File: src/rtl/load_store_unit_if.sv
// Data-memory request/acknowledge bus between the load/store stage and the word-wide data memory.
interface load_store_unit_if;
  logic        dmem_req;
  logic        dmem_we;
  logic [31:0] dmem_addr;
  logic [3:0]  dmem_be;
  logic [31:0] dmem_wdata;
  logic [31:0] dmem_rdata;
  logic        dmem_ack;

  modport master (
    output dmem_req, dmem_we, dmem_addr, dmem_be, dmem_wdata,
    input  dmem_rdata, dmem_ack
  );

  modport slave (
    input  dmem_req, dmem_we, dmem_addr, dmem_be, dmem_wdata,
    output dmem_rdata, dmem_ack
  );
endinterface

File: src/rtl/load_store_unit.sv
// Load/store stage: byte-lane steering, sign-extending loads, stall until ack or timeout.
// Min latency 2 stall cycles (IDLE + one BUSY); memory backpressure simply extends BUSY.
module load_store_unit #(
  parameter int TIMEOUT_CYCLES = 16
) (
  input  logic        clk,
  input  logic        rst_n,
  input  logic        mem_read,
  input  logic        mem_write,
  input  logic [1:0]  sig_size,
  input  logic [31:0] addr,
  input  logic [31:0] store_data,
  output logic [31:0] load_data,
  output logic        stall,
  output logic        misalign,
  output logic        bus_err,
  load_store_unit_if.master dmem
);

  localparam int CW = (TIMEOUT_CYCLES > 2) ? $clog2(TIMEOUT_CYCLES) : 1;
  localparam logic [CW-1:0] CNT_MAX = CW'(TIMEOUT_CYCLES - 1);

  typedef enum logic [1:0] {IDLE, BUSY, DONE} state_t;

  state_t      state_q, state_d;
  logic [CW-1:0] cnt_q, cnt_d;
  logic [31:0] load_data_q, load_data_d;
  logic [31:0] addr_q, addr_d;
  logic [3:0]  be_q, be_d;
  logic [31:0] wdata_q, wdata_d;
  logic        we_q, we_d;
  logic [1:0]  size_q, size_d;
  logic [1:0]  off_q, off_d;

  logic        access, mis_c, stall_c, misalign_c, bus_err_c;
  logic [3:0]  be_c;
  logic [31:0] wdata_c, ext_c;
  logic [7:0]  byte_c;
  logic [15:0] half_c;

  always_comb begin
    access = (mem_read | mem_write) && (sig_size != 2'b11);
    mis_c  = ((sig_size == 2'b01) && addr[0]) ||
             ((sig_size == 2'b10) && (addr[1:0] != 2'b00));
    case (sig_size)
      2'b00:   begin be_c = 4'b0001 << addr[1:0];             wdata_c = {4{store_data[7:0]}};  end
      2'b01:   begin be_c = addr[1] ? 4'b1100 : 4'b0011;      wdata_c = {2{store_data[15:0]}}; end
      default: begin be_c = 4'b1111;                          wdata_c = store_data;            end
    endcase
  end

  // Lane extraction uses the latched offset/size, never the live inputs.
  always_comb begin
    case (off_q)
      2'd0:    byte_c = dmem.dmem_rdata[7:0];
      2'd1:    byte_c = dmem.dmem_rdata[15:8];
      2'd2:    byte_c = dmem.dmem_rdata[23:16];
      default: byte_c = dmem.dmem_rdata[31:24];
    endcase
    half_c = off_q[1] ? dmem.dmem_rdata[31:16] : dmem.dmem_rdata[15:0];
    case (size_q)
      2'b00:   ext_c = {{24{byte_c[7]}}, byte_c};
      2'b01:   ext_c = {{16{half_c[15]}}, half_c};
      default: ext_c = dmem.dmem_rdata;
    endcase
  end

  always_comb begin
    state_d     = state_q;
    cnt_d       = cnt_q;
    load_data_d = load_data_q;
    addr_d      = addr_q;
    be_d        = be_q;
    wdata_d     = wdata_q;
    we_d        = we_q;
    size_d      = size_q;
    off_d       = off_q;
    stall_c     = 1'b0;
    misalign_c  = 1'b0;
    bus_err_c   = 1'b0;
    case (state_q)
      IDLE: begin
        if (access && rst_n) begin
          if (mis_c) begin
            misalign_c = 1'b1;
          end else begin
            stall_c = 1'b1;
            we_d    = mem_write;
            addr_d  = {addr[31:2], 2'b00};
            be_d    = mem_write ? be_c : 4'b0000;
            wdata_d = wdata_c;
            size_d  = sig_size;
            off_d   = addr[1:0];
            cnt_d   = '0;
            state_d = BUSY;
          end
        end
      end
      BUSY: begin
        stall_c = 1'b1;
        if (dmem.dmem_ack) begin
          if (!we_q) load_data_d = ext_c;
          state_d = DONE;
        end else if (cnt_q == CNT_MAX) begin
          bus_err_c   = 1'b1;
          load_data_d = '0;
          state_d     = DONE;
        end else begin
          cnt_d = cnt_q + 1'b1;
        end
      end
      DONE:    state_d = IDLE;
      default: state_d = IDLE;
    endcase
  end

  always_ff @(posedge clk or negedge rst_n) begin
    if (!rst_n) begin
      state_q     <= IDLE;
      cnt_q       <= '0;
      load_data_q <= '0;
      addr_q      <= '0;
      be_q        <= '0;
      wdata_q     <= '0;
      we_q        <= 1'b0;
      size_q      <= 2'b11;
      off_q       <= '0;
    end else begin
      state_q     <= state_d;
      cnt_q       <= cnt_d;
      load_data_q <= load_data_d;
      addr_q      <= addr_d;
      be_q        <= be_d;
      wdata_q     <= wdata_d;
      we_q        <= we_d;
      size_q      <= size_d;
      off_q       <= off_d;
    end
  end

  assign stall           = stall_c;
  assign misalign        = misalign_c;
  assign bus_err         = bus_err_c;
  assign load_data       = misalign_c ? 32'h0 : load_data_q;
  assign dmem.dmem_req   = (state_q == BUSY);
  assign dmem.dmem_we    = we_q;
  assign dmem.dmem_addr  = addr_q;
  assign dmem.dmem_be    = be_q;
  assign dmem.dmem_wdata = wdata_q;

endmodule

File: src/flat_wrapper.sv
// flat-port wrapper written by rule: the top's interface ports become plain ports
module load_store_unit_flat 
#(
  parameter int TIMEOUT_CYCLES = 16
)
  (clk, rst_n, mem_read, mem_write, sig_size, addr, store_data, load_data, stall, misalign, bus_err, dmem_dmem_req, dmem_dmem_we, dmem_dmem_addr, dmem_dmem_be, dmem_dmem_wdata, dmem_dmem_rdata, dmem_dmem_ack);
  load_store_unit_if dmem_i ();
  input  logic clk;
  input  logic rst_n;
  input  logic mem_read;
  input  logic mem_write;
  input  logic [1:0] sig_size;
  input  logic [31:0] addr;
  input  logic [31:0] store_data;
  output logic [31:0] load_data;
  output logic stall;
  output logic misalign;
  output logic bus_err;
  output wire logic [$bits(dmem_i.dmem_req)-1:0] dmem_dmem_req;
  output wire logic [$bits(dmem_i.dmem_we)-1:0] dmem_dmem_we;
  output wire logic [$bits(dmem_i.dmem_addr)-1:0] dmem_dmem_addr;
  output wire logic [$bits(dmem_i.dmem_be)-1:0] dmem_dmem_be;
  output wire logic [$bits(dmem_i.dmem_wdata)-1:0] dmem_dmem_wdata;
  input wire logic [$bits(dmem_i.dmem_rdata)-1:0] dmem_dmem_rdata;
  input wire logic [$bits(dmem_i.dmem_ack)-1:0] dmem_dmem_ack;
  assign dmem_dmem_req = dmem_i.dmem_req;
  assign dmem_dmem_we = dmem_i.dmem_we;
  assign dmem_dmem_addr = dmem_i.dmem_addr;
  assign dmem_dmem_be = dmem_i.dmem_be;
  assign dmem_dmem_wdata = dmem_i.dmem_wdata;
  assign dmem_i.dmem_rdata = dmem_dmem_rdata;
  assign dmem_i.dmem_ack = dmem_dmem_ack;
  load_store_unit #(.TIMEOUT_CYCLES(TIMEOUT_CYCLES)) u_core (.clk(clk), .rst_n(rst_n), .mem_read(mem_read), .mem_write(mem_write), .sig_size(sig_size), .addr(addr), .store_data(store_data), .load_data(load_data), .stall(stall), .misalign(misalign), .bus_err(bus_err), .dmem(dmem_i));
endmodule
File: config.mk
export PLATFORM = ihp-sg13g2
export DESIGN_NAME = load_store_unit_flat
export DESIGN_NICKNAME = d
export VERILOG_FILES = /design/src/rtl/load_store_unit_if.sv /design/src/rtl/load_store_unit.sv /design/src/flat_wrapper.sv
export SDC_FILE = /design/constraint.sdc
export NUM_CORES = 1
export LEC_CHECK = 0
export ABC_AREA = 1
export BUFFER_PORTS_ARGS = -buffer_cell sg13g2_buf_1
export CORE_ASPECT_RATIO = 0.9
export CORE_MARGIN = 20
export CORE_UTILIZATION = 50
export CTS_CLUSTER_DIAMETER = 200
export DETAILED_ROUTE_END_ITERATION = 10
export PLACE_DENSITY = 0.89
export SLEW_MARGIN = 20
export SYNTH_ARGS = -nofsm -noshare
export SYNTH_HDL_FRONTEND = slang
export SYNTH_SLANG_ARGS = --single-unit
File: constraint.sdc
create_clock -name clk -period 1.3 [get_ports clk]
set_input_delay 0.065 -clock clk [delete_from_list [all_inputs] [get_ports clk]]
set_output_delay 0.065 -clock clk [all_outputs]
set_load 0.05 [all_outputs]
* Word level (Yosys, flattened, before mapping)
Index checks and enable logic that the tools add are counted.
** Operators by class
- Shifts and indexed selects :: 1
- Eq/ne operators :: 14
- $add $sub $neg :: 1
- Reduce and logical (&&, ||, !) cells :: 16
- Bitwise gates (word level) :: 2
- Mux-type cells :: 30
** Operators with widths (count)
- 2-to-1 mux 32 bit :: 4
- one-hot mux 32 bit (2 select lines) :: 2
- 2-to-1 mux 4 bit :: 6
- one-hot mux 8 bit (3 select lines) :: 1
- 2-to-1 mux 16 bit :: 1
- one-hot mux 4 bit (2 select lines) :: 2
- inequality test 2 bit, second input constant :: 5
- AND reduction 3 bit :: 3
- equality test 2 x 1 -> 1 bit, second input constant :: 4
- logical NOT 2 bit :: 4
- 2-to-1 mux 1 bit :: 8
- 2-to-1 mux 2 bit :: 4
- nonzero test 2 bit :: 3
- AND reduction 5 bit :: 1
- adder 4 x 1 -> 4 bit, second input constant :: 1
- equality test 2 bit, second input constant :: 2
- equality test 4 bit, second input constant :: 1
- logical AND 1 bit :: 4
- one-hot mux 2 bit (2 select lines) :: 1
- left shift 1 x 2 -> 4 bit, first input constant :: 1
- inequality test 3 x 1 -> 1 bit, second input constant :: 1
- inequality test 2 x 1 -> 1 bit, second input constant :: 1
- one-hot mux 1 bit (2 select lines) :: 1
- logical OR 1 bit :: 1
- other kinds (2) :: 2
** Storage, ports and cells
- Bits in registers :: 109
- Input port bits :: 103
- Output and inout bits :: 105
- Word-level logic and storage cells :: 73

* Depth between registers and ports, before layout
Gate-level depths: netlist of the first run.
- Word-level depth :: 7
- Mapped depth :: 11
- Mapped depth without buffers :: 8

* Least setup slack after synthesis of the first run
No wires, ideal clock.
- Kind :: reg-to-reg
- Start point :: reg u_core.state_q[0]
- End point :: reg u_core.load_data_q[21]
- Stages on the path, launching flop included :: 9
- Clock period less this slack :: 1.078 ns
- Library setup time :: 0.119 ns
- Path buffers :: 1
- Slack :: 0.222 ns
- Data arrival time :: 0.959 ns
- Data required time :: 1.181 ns
- Cells stage by stage :: dfrbpq_1 -> inv_2 -> nor2_2 -> nand3b_1 -> nand2_2 -> inv_4 -> buf_8 -> nand2_1 -> nand2_1
** Between the ends
- Cells in the longest elaborated chain, start to end :: 2
** RTL lines
- start: declaration :: RTL line load_store_unit.sv:25 : state_t state_q, state_d;
- start signal: assignment :: RTL line load_store_unit.sv:129 : state_q <= state_d;
- equality test 2 x 1 -> 1 bit
- via dmem_dmem_req :: RTL line flat_wrapper.sv:19 : output wire logic [$bits(dmem_i.dmem_req)-1:0] dmem_dmem_req;
- AND reduction 3 bit (no line)
- end signal: assignment :: RTL line load_store_unit.sv:131 : load_data_q <= load_data_d;
- end: declaration :: RTL line load_store_unit.sv:27 : logic [31:0] load_data_q, load_data_d;
The timed path passes the listed nets, and every way through them passes these cells.
A chain may end at the register's enable or synchronous reset.

* Worst setup path in the final report of the first run
- Start point :: reg u_core.state_q[0]
- End point :: out load_data[30]
** Between the ends
- Cells in the longest elaborated chain, start to end :: 3
** RTL lines
- logical NOT 2 bit :: RTL line load_store_unit.sv:81 : case (state_q)
- 2-to-1 mux 1 bit :: RTL line load_store_unit.sv:81
- 2-to-1 mux 32 bit :: RTL line load_store_unit.sv:144 : assign load_data = misalign_c ? 32'h0 : load_data_q;
- end: declaration :: RTL line flat_wrapper.sv:15 : output logic [31:0] load_data;
Every way passes these cells.

==> results of run 1 <==
registers in the layout, summed over array words and instances, names as in the netlist:
signal	flops
u_core.dmem.dmem_wdata	32
u_core.load_data_q	32
u_core.dmem.dmem_addr	30
u_core.cnt_q	4
u_core.dmem.dmem_be	4
u_core.off_q	2
u_core.size_q	2
u_core.state_q	2
u_core.dmem.dmem_we	1
power groups by stage:
stage               sequential [mW]  combinational [mW]  clock, mW
finish                         6.92                6.03       2.85
global route                   7.01                6.38       2.97
CTS                            6.88                5.90       2.83
detailed placement             6.88                5.77          0
global placement               6.86                5.66          0
floorplan                      8.09                2.49          0
worst min-delay path by stage:
stage,from,to,slack [ps]
2_1_floorplan,sig_size[0],u_core.size_q[0],150
3_3_place_gp,addr[19],u_core.dmem.dmem_addr[19],230
3_5_place_dp,addr[30],u_core.dmem.dmem_addr[30],240
4_1_cts,store_data[10],u_core.dmem.dmem_wdata[10],3
5_1_grt,store_data[14],u_core.dmem.dmem_wdata[14],2
6_report,store_data[1],u_core.dmem.dmem_wdata[1],8
worst max-delay path: cells and delay by family, from the launching register on:
kind / cells / cell delay [ps]
simple gates: 4 / 380
flops: 1 / 180
buf+inv: 4 / 340
per-stage QoR:
step / util [%] / std cells
after CTS: 69.5 / 1020
after global routing: 70.2 / 1022
after global placement: 61.8 / 953
final: 70.2 / 1022
after detailed placement: 61.8 / 953
after floorplan: - / 706
cell families after synthesis:
kind of cell           share of synthesized area [%]
AND/OR/NAND/NOR                                 24.9
flip-flops                                      51.0
AO/OA/AOI/OAI                                   12.7
other                                         0.0694
buffers and inverters                           11.3
cell usage in the layout (no fill, tap or decap), types with 2 or more instances in the layout:
master / netlist / routed
nand2b_1: 3 / 2
dlygate4sd3_1: 0 / 47
buf_2: 13 / 11
inv_1: 74 / 77
nor2_1: 30 / 27
nand3_1: 11 / 11
o21ai_1: 92 / 92
buf_1: 9 / 245
tielo: 1 / 2
nand2_2: 6 / 6
nor2b_1: 32 / 23
buf_16: 1 / 16
a22oi_1: 14 / 14
nand4_1: 18 / 18
inv_2: 3 / 3
buf_8: 17 / 41
nor2_2: 3 / 6
nor2b_2: 0 / 9
a221oi_1: 8 / 8
nor3_1: 2 / 2
a21oi_1: 23 / 23
nand3b_1: 2 / 2
dfrbpq_1: 109 / 109
nand2_1: 222 / 222
layout make-up:
cell class	count	share of cell area, %
sequential	109	37.8
multi-input combinational	469	28.2
timing repair buffer	344	25.5
clock buffer	17	5.30
inverter	78	3.08
clock inverter	3	0.115
tie	2	0.103
layer usage:
metal / share of wire [%] / GRT usage (%)
Metal3: 46 / 18.5
Metal5: 0.34 / 0
Metal4: 6.4 / 0.567
Metal2: 47 / 27.1
what timing repair did:
action / 4_1_cts / 5_1_grt
gates resized for setup: 7 / 29
hold buffers: 46 / 1
endpoints found under the hold margin: 46 / 1
pin swaps: 1 / 2
setup endpoints to repair: 33 / 51
setup buffers: 1 / 1
==> implementation parameters, run 1 <==
Parameter                              Value

Run status
  Status    finished, violations left
  Violated checks    max-fanout violations

Finish
  Count of fill cells added during filler insertion    896
  Antenna cells    0
  Area growth from synthesis to final layout    35.2%
  Share of final-layout standard cells stronger than drive strength 1    under 10%
  Post-layout net count    1124
  Final std cell area, no fill    between 10000 and 15000 sq um
  Area of combinational cells with multiple inputs    around 4000 sq um
  Register Area    between 5000 and 6000 sq um

GRT
  Maximum number of pins on one net before global-route repair    17
  All-layer global routing usage    between 10% and 20%
  First-pass GRT wire length    ~43 mm
  Number of antenna violations at the first check in global routing    0
  Sum of overflow across all layers after global routing    0
  Number of global-route vias before repair    between 5000 and 6000

Setup path
  Class of the most critical setup path    reg -> out
  End of the worst register-to-register path    u_core.dmem.dmem_addr[12]
  Largest stage delay on the critical path    approximately 180 ps
  Data arrival time of the critical path    ~1200 ps
  Critical path fanouts, max    8
  Worst Reg-to-Reg Cells    8
  Worst R2R Setup Slack    about 40 ps
  Startpoint of the worst-slack reg-to-reg timing path    u_core.state_q[0]
  Launch point of the worst path    u_core.state_q[0]
  Launching element type of the critical path    register
  Endpoint of the most critical setup path    load_data[30]
  Worst path slowest cell    dfrbpq_1
  Crit. End Element    output port
  Crit-path most repeated cell    buf_8
  Crit path required time    roughly 1200 ps
  Cells along the critical path    inv_2 -> nand3b_1 -> nor2_2 -> nor2b_2 -> buf_8 -> buf_8 -> nor2b_1 -> buf_8

Place
  Post-placement setup slack    120 ps
  Placement Cell Area    12400 sq um
  Final GP Congestion    roughly 0.62
  Half-perimeter wire length after placement    20.6 mm
  Port Buf Inserts    a little over 200

Clock network
  Clock network latency to the later pin of the worst-skew pair    300 ps
  Buffer levels on the longest clock path    2
  Clock-pin transition on the worst setup and hold timing paths    ~30 ps
  CTS Buf Count    17
  CTS tree    done
  H-tree lvl count    4
  Clock root buffer    buf_8
  Number of clock sinks seen by CTS    around 110

Floorplanning
  Core area    20100 sq um
  Total number of placement rows    35
  Die Footprint    34100 sq um
  Horizontal die dimension    around 190 um
  Io pins    between 200 and 250
  Tapcells    0
  Y dimension of the die    ~180 um
  Initial Util    52.0%

Min path
  Worst min-delay path category    in -> reg
  Number of cells on the worst hold path    3

Power
  Register share of total power    a little over two fifths
  P_leak    around 500 nW
  PwrDens    1120 nW/um^2
  Relative contribution of the clock network to total power    between 10% and 20%
  Net switching power    roughly 5.5 mW
  Combinational Power Share    a little under two fifths
  Total power    15.8 mW
  Peak supply drop    ~18000 uV
  Internal Pwr Total    ~10 mW
  Fraction of power spent switching nets    about a third

Yosys
  Ys flop type    dfrbpq_1
  Number of register bits inferred by synthesis    around 110
  Syn_area_per_cell    around 15 sq um
  Gate count of the mapped netlist    705
  Share of the synthesized area in the top cell type    about half
  Synth warn    1
  Post-synth design cell area    10500 sq um
  Yosys top cell by area    dfrbpq_1
  Most common library cells after synthesis    nand2_1 (222), dfrbpq_1 (109), o21ai_1 (92)
  Proportion of synthesized chip area in sequential cells    51.0%
  Number of distinct standard cells referenced by the synthesized netlist    27
  Most frequently used cell type in the post-synthesis netlist    nand2_1
  Leading post-synthesis cells by cell area    dfrbpq_1 (51%), nand2_1 (15%), o21ai_1 (8.0%)

Route
  Average wire per cell in the routed design    ~29 um
  Number of antenna-violating nets in the routed design    0
  Detailed-route DRC error count    0
  Violation count after the first detailed-routing iteration    roughly 350
  Amount of wire on Metal4 after detailed routing    1.88 mm
  Metal3 wirelength from detailed routing    between 10 and 15 mm
  Total wirelength of the detailed-routed design    a little under 30 mm
  Vias after detailed routing    ~6100
  Length of routed wiring on Metal2    about 14 mm
  Vias per Instance    between 5 and 6
  Number of detailed-routing iterations run before antenna repair    5

Timing
  Number of pins with negative max-slew slack in the final report    0
  Remaining max-slew budget at the tightest pin    88.9%
  Smallest setup slack after layout    32.9 ps
  Post-route worst hold slack    between 7 and 8 ps
  Highest attainable clock frequency    between 0.7 and 0.8 GHz
  Worst Clk Skew    12.0 ps
  Final cycle utilization of the critical path    a little over nine tenths
  Least-Margin Pin Slew    around 280 ps
  Final setup violating endpoints    0
  Max-fanout violation count    1
  Count of endpoints failing hold in the final timing report    0
  Total Negative Setup Slacks    0 ps
  Unrepaired setup endpoints after global routing    true
  Post-layout min period    roughly 1300 ps

Flow run
  Number of maximum-capacitance violations    0
No activity file was read; power rests on OpenSTA's default activity.
==> inputs of run 2 (changes only) <==
--- a/config.mk
+++ b/config.mk
@@ -8,7 +8,7 @@
 export ABC_AREA = 1
 export BUFFER_PORTS_ARGS = -buffer_cell sg13g2_buf_1
 export CORE_ASPECT_RATIO = 0.9
-export CORE_MARGIN = 20
+export CORE_MARGIN = 22
 export CORE_UTILIZATION = 50
 export CTS_CLUSTER_DIAMETER = 200
 export DETAILED_ROUTE_END_ITERATION = 10
==> run 2 against run 1 <==
Net effect:
- the run still ends with max-fanout violations unresolved
- via count shrank 0.31%
- worst hold slack is essentially flat
- largest power group unchanged
- design area grew 0.18%
- sequential share of layout area shrank 0.068 points
- setup slack gained 21 ps
- sequential power is essentially flat
- die area grew 4.4%
- combinational power is essentially flat
- critical path type is now reg -> reg
==> implementation parameters, run 2 (same netlist as run 1, synthesis figures left out) <==
Parameter                              Value

Route
  Vias after detailed routing    approximately 6000
  Length of routed wiring on Metal2    13.7 mm
  Detailed-route DRC error count    0
  Number of antenna-violating nets in the routed design    0
  Total wirelength of the detailed-routed design    about 30 mm
  Amount of wire on Metal4 after detailed routing    2.48 mm
  Violation count after the first detailed-routing iteration    between 400 and 500
  Max layer used    Metal5
  Vias per Instance    about 5.9
  Metal3 wirelength from detailed routing    14.0 mm
  Average wire per cell in the routed design    29.6 um
  Number of detailed-routing iterations run before antenna repair    5

Power
  Net switching power    between 5 and 6 mW
  Combinational Power Share    about two fifths
  Peak supply drop    14100 uV
  Fraction of power spent switching nets    34.9%
  Total power    approximately 16 mW
  Register share of total power    a little over two fifths
  Internal Pwr Total    ~10 mW
  Relative contribution of the clock network to total power    around 18%
  PwrDens    ~1100 nW/um^2
  P_leak    roughly 540 nW

Min path
  Capture endpoint of the worst hold path    u_core.dmem.dmem_addr[29]
  Worst min-delay path startpoint    addr[29]
  Worst min-delay path category    in -> reg
  Number of cells on the worst hold path    3

Clock network
  Clock-pin transition on the worst setup and hold timing paths    approximately 30 ps
  CTS Buf Count    17
  Buffer levels on the longest clock path    2
  Clock root buffer    buf_8
  CTS tree    done
  Number of clock sinks seen by CTS    about 110
  Clock network latency to the later pin of the worst-skew pair    around 290 ps
  H-tree lvl count    4

Timing
  Post-layout min period    1250 ps
  Remaining max-slew budget at the tightest pin    between 80% and 90%
  Count of endpoints failing hold in the final timing report    0
  Number of pins with negative max-slew slack in the final report    0
  Worst Clk Skew    about 6.4 ps
  Total Negative Setup Slacks    0 ps
  Max-fanout violation count    1
  Smallest setup slack after layout    53.8 ps
  Highest attainable clock frequency    about 0.8 GHz
  Post-route worst hold slack    roughly 7.6 ps
  Least-Margin Pin Slew    approximately 270 ps
  Final cycle utilization of the critical path    around 96%
  Unrepaired setup endpoints after global routing    true
  Final setup violating endpoints    0

Place
  Half-perimeter wire length after placement    about 21 mm
  Port Buf Inserts    a little over 200
  Post-placement setup slack    ~130 ps
  Final GP Congestion    between 0.6 and 0.7
  Placement Cell Area    roughly 12000 sq um
  Count of placed standard cells including taps    between 900 and 1000

Finish
  Antenna cells    0
  Post-layout utilization of the core    roughly two thirds
  Area of combinational cells with multiple inputs    slightly below 4000 sq um
  Non-filler instance count after layout    approximately 1000
  Most frequent cells in the layout    buf_1 (247), nand2_1 (222), dfrbpq_1 (109)
  Share of final-layout standard cells stronger than drive strength 1    8.90%
  Register Area    about 5300 sq um
  Post-layout net count    1125
  Final std cell area, no fill    around 14000 sq um
  Area growth from synthesis to final layout    35.4%
  Count of fill cells added during filler insertion    approximately 900
  Most common library cell in the layout ignoring fill and taps    buf_1

Setup path
  Worst Reg-to-Reg Cells    7
  Startpoint of the worst-slack reg-to-reg timing path    u_core.state_q[1]
  Critical path fanouts, max    8
  Class of the most critical setup path    reg -> reg
  Data arrival time of the critical path    approximately 1400 ps
  Worst R2R Setup Slack    50 ps
  Crit. End Element    register
  Launching element type of the critical path    register
  End of the worst register-to-register path    u_core.dmem.dmem_addr[18]
  Crit path required time    1430 ps

Floorplanning
  Tapcells    0
  Die Footprint    35600 sq um
  Total number of placement rows    36
  Y dimension of the die    between 150 and 200 um
  Initial Util    between 50% and 60%
  Io pins    approximately 210
  Core area    20700 sq um
  Horizontal die dimension    roughly 200 um

Run status
  Status    finished, violations left
  Violated checks    max-fanout violations

GRT
  Sum of overflow across all layers after global routing    0
  Maximum number of pins on one net before global-route repair    17
  Number of global-route vias before repair    approximately 6100
  Number of antenna violations at the first check in global routing    0
  All-layer global routing usage    between 10% and 20%
  First-pass GRT wire length    roughly 44 mm

Flow run
  Number of maximum-capacitance violations    0
run 2: layer usage:
metal / GRT usage (%) / vias to the layer above
Metal1: - / 2970
Metal5: 0 / -
Metal3: 18.4 / 326
Metal2: 25.8 / 2782
Metal4: 1.34 / 4
run 2: power groups by stage:
stage                     registers (mW)  clock network (mW)  logic, mW
after floorplan                     8.09                   0       2.49
final                               6.92                2.84       6.06
after CTS                           6.87                2.84       5.89
after global placement              6.88                   0       5.66
after global routing                7.00                3.00       6.41
after detailed placement            6.89                   0       5.78
run 2: area by class of cell:
type / instances / share of cell area, %
sequential: 109 / 37.7
clock inverter: 3 / 0.115
timing repair buffer: 345 / 25.7
inverter: 78 / 3.07
multi-input combinational: 469 / 28.0
tie: 2 / 0.102
clock buffer: 17 / 5.29
run 2: how the worst max path moves through the flow:
stage | end | slack [ps] | from
2_1_floorplan | u_core.load_data_q[21] | 220 | u_core.state_q[0]
3_3_place_gp | u_core.load_data_q[1] | 170 | u_core.off_q[1]
3_5_place_dp | u_core.dmem.dmem_addr[14] | 130 | u_core.state_q[1]
4_1_cts | load_data[20] | -10 | u_core.state_q[0]
5_1_grt | load_data[2] | -20 | u_core.state_q[0]
6_report | u_core.dmem.dmem_addr[18] | 50 | u_core.state_q[1]
run 2: repair_timing:
| action | CTS | global route |
|---|---|---|
| pin swaps | 1 | 1 |
| endpoints found under the setup margin | 32 | 48 |
| gates resized for setup | 10 | 24 |
| setup buffers | 1 | 0 |
| endpoints found under the hold margin | 49 | 0 |
| hold buffers | 49 | 0 |
run 2: critical path, cell delays in order (launching register included):
cell      delay, ps
dfrbpq_1        200
nand3b_1        140
nor2_2           80
nand2_2          70
buf_2           120
buf_2           130
buf_1           150
o21ai_1         200
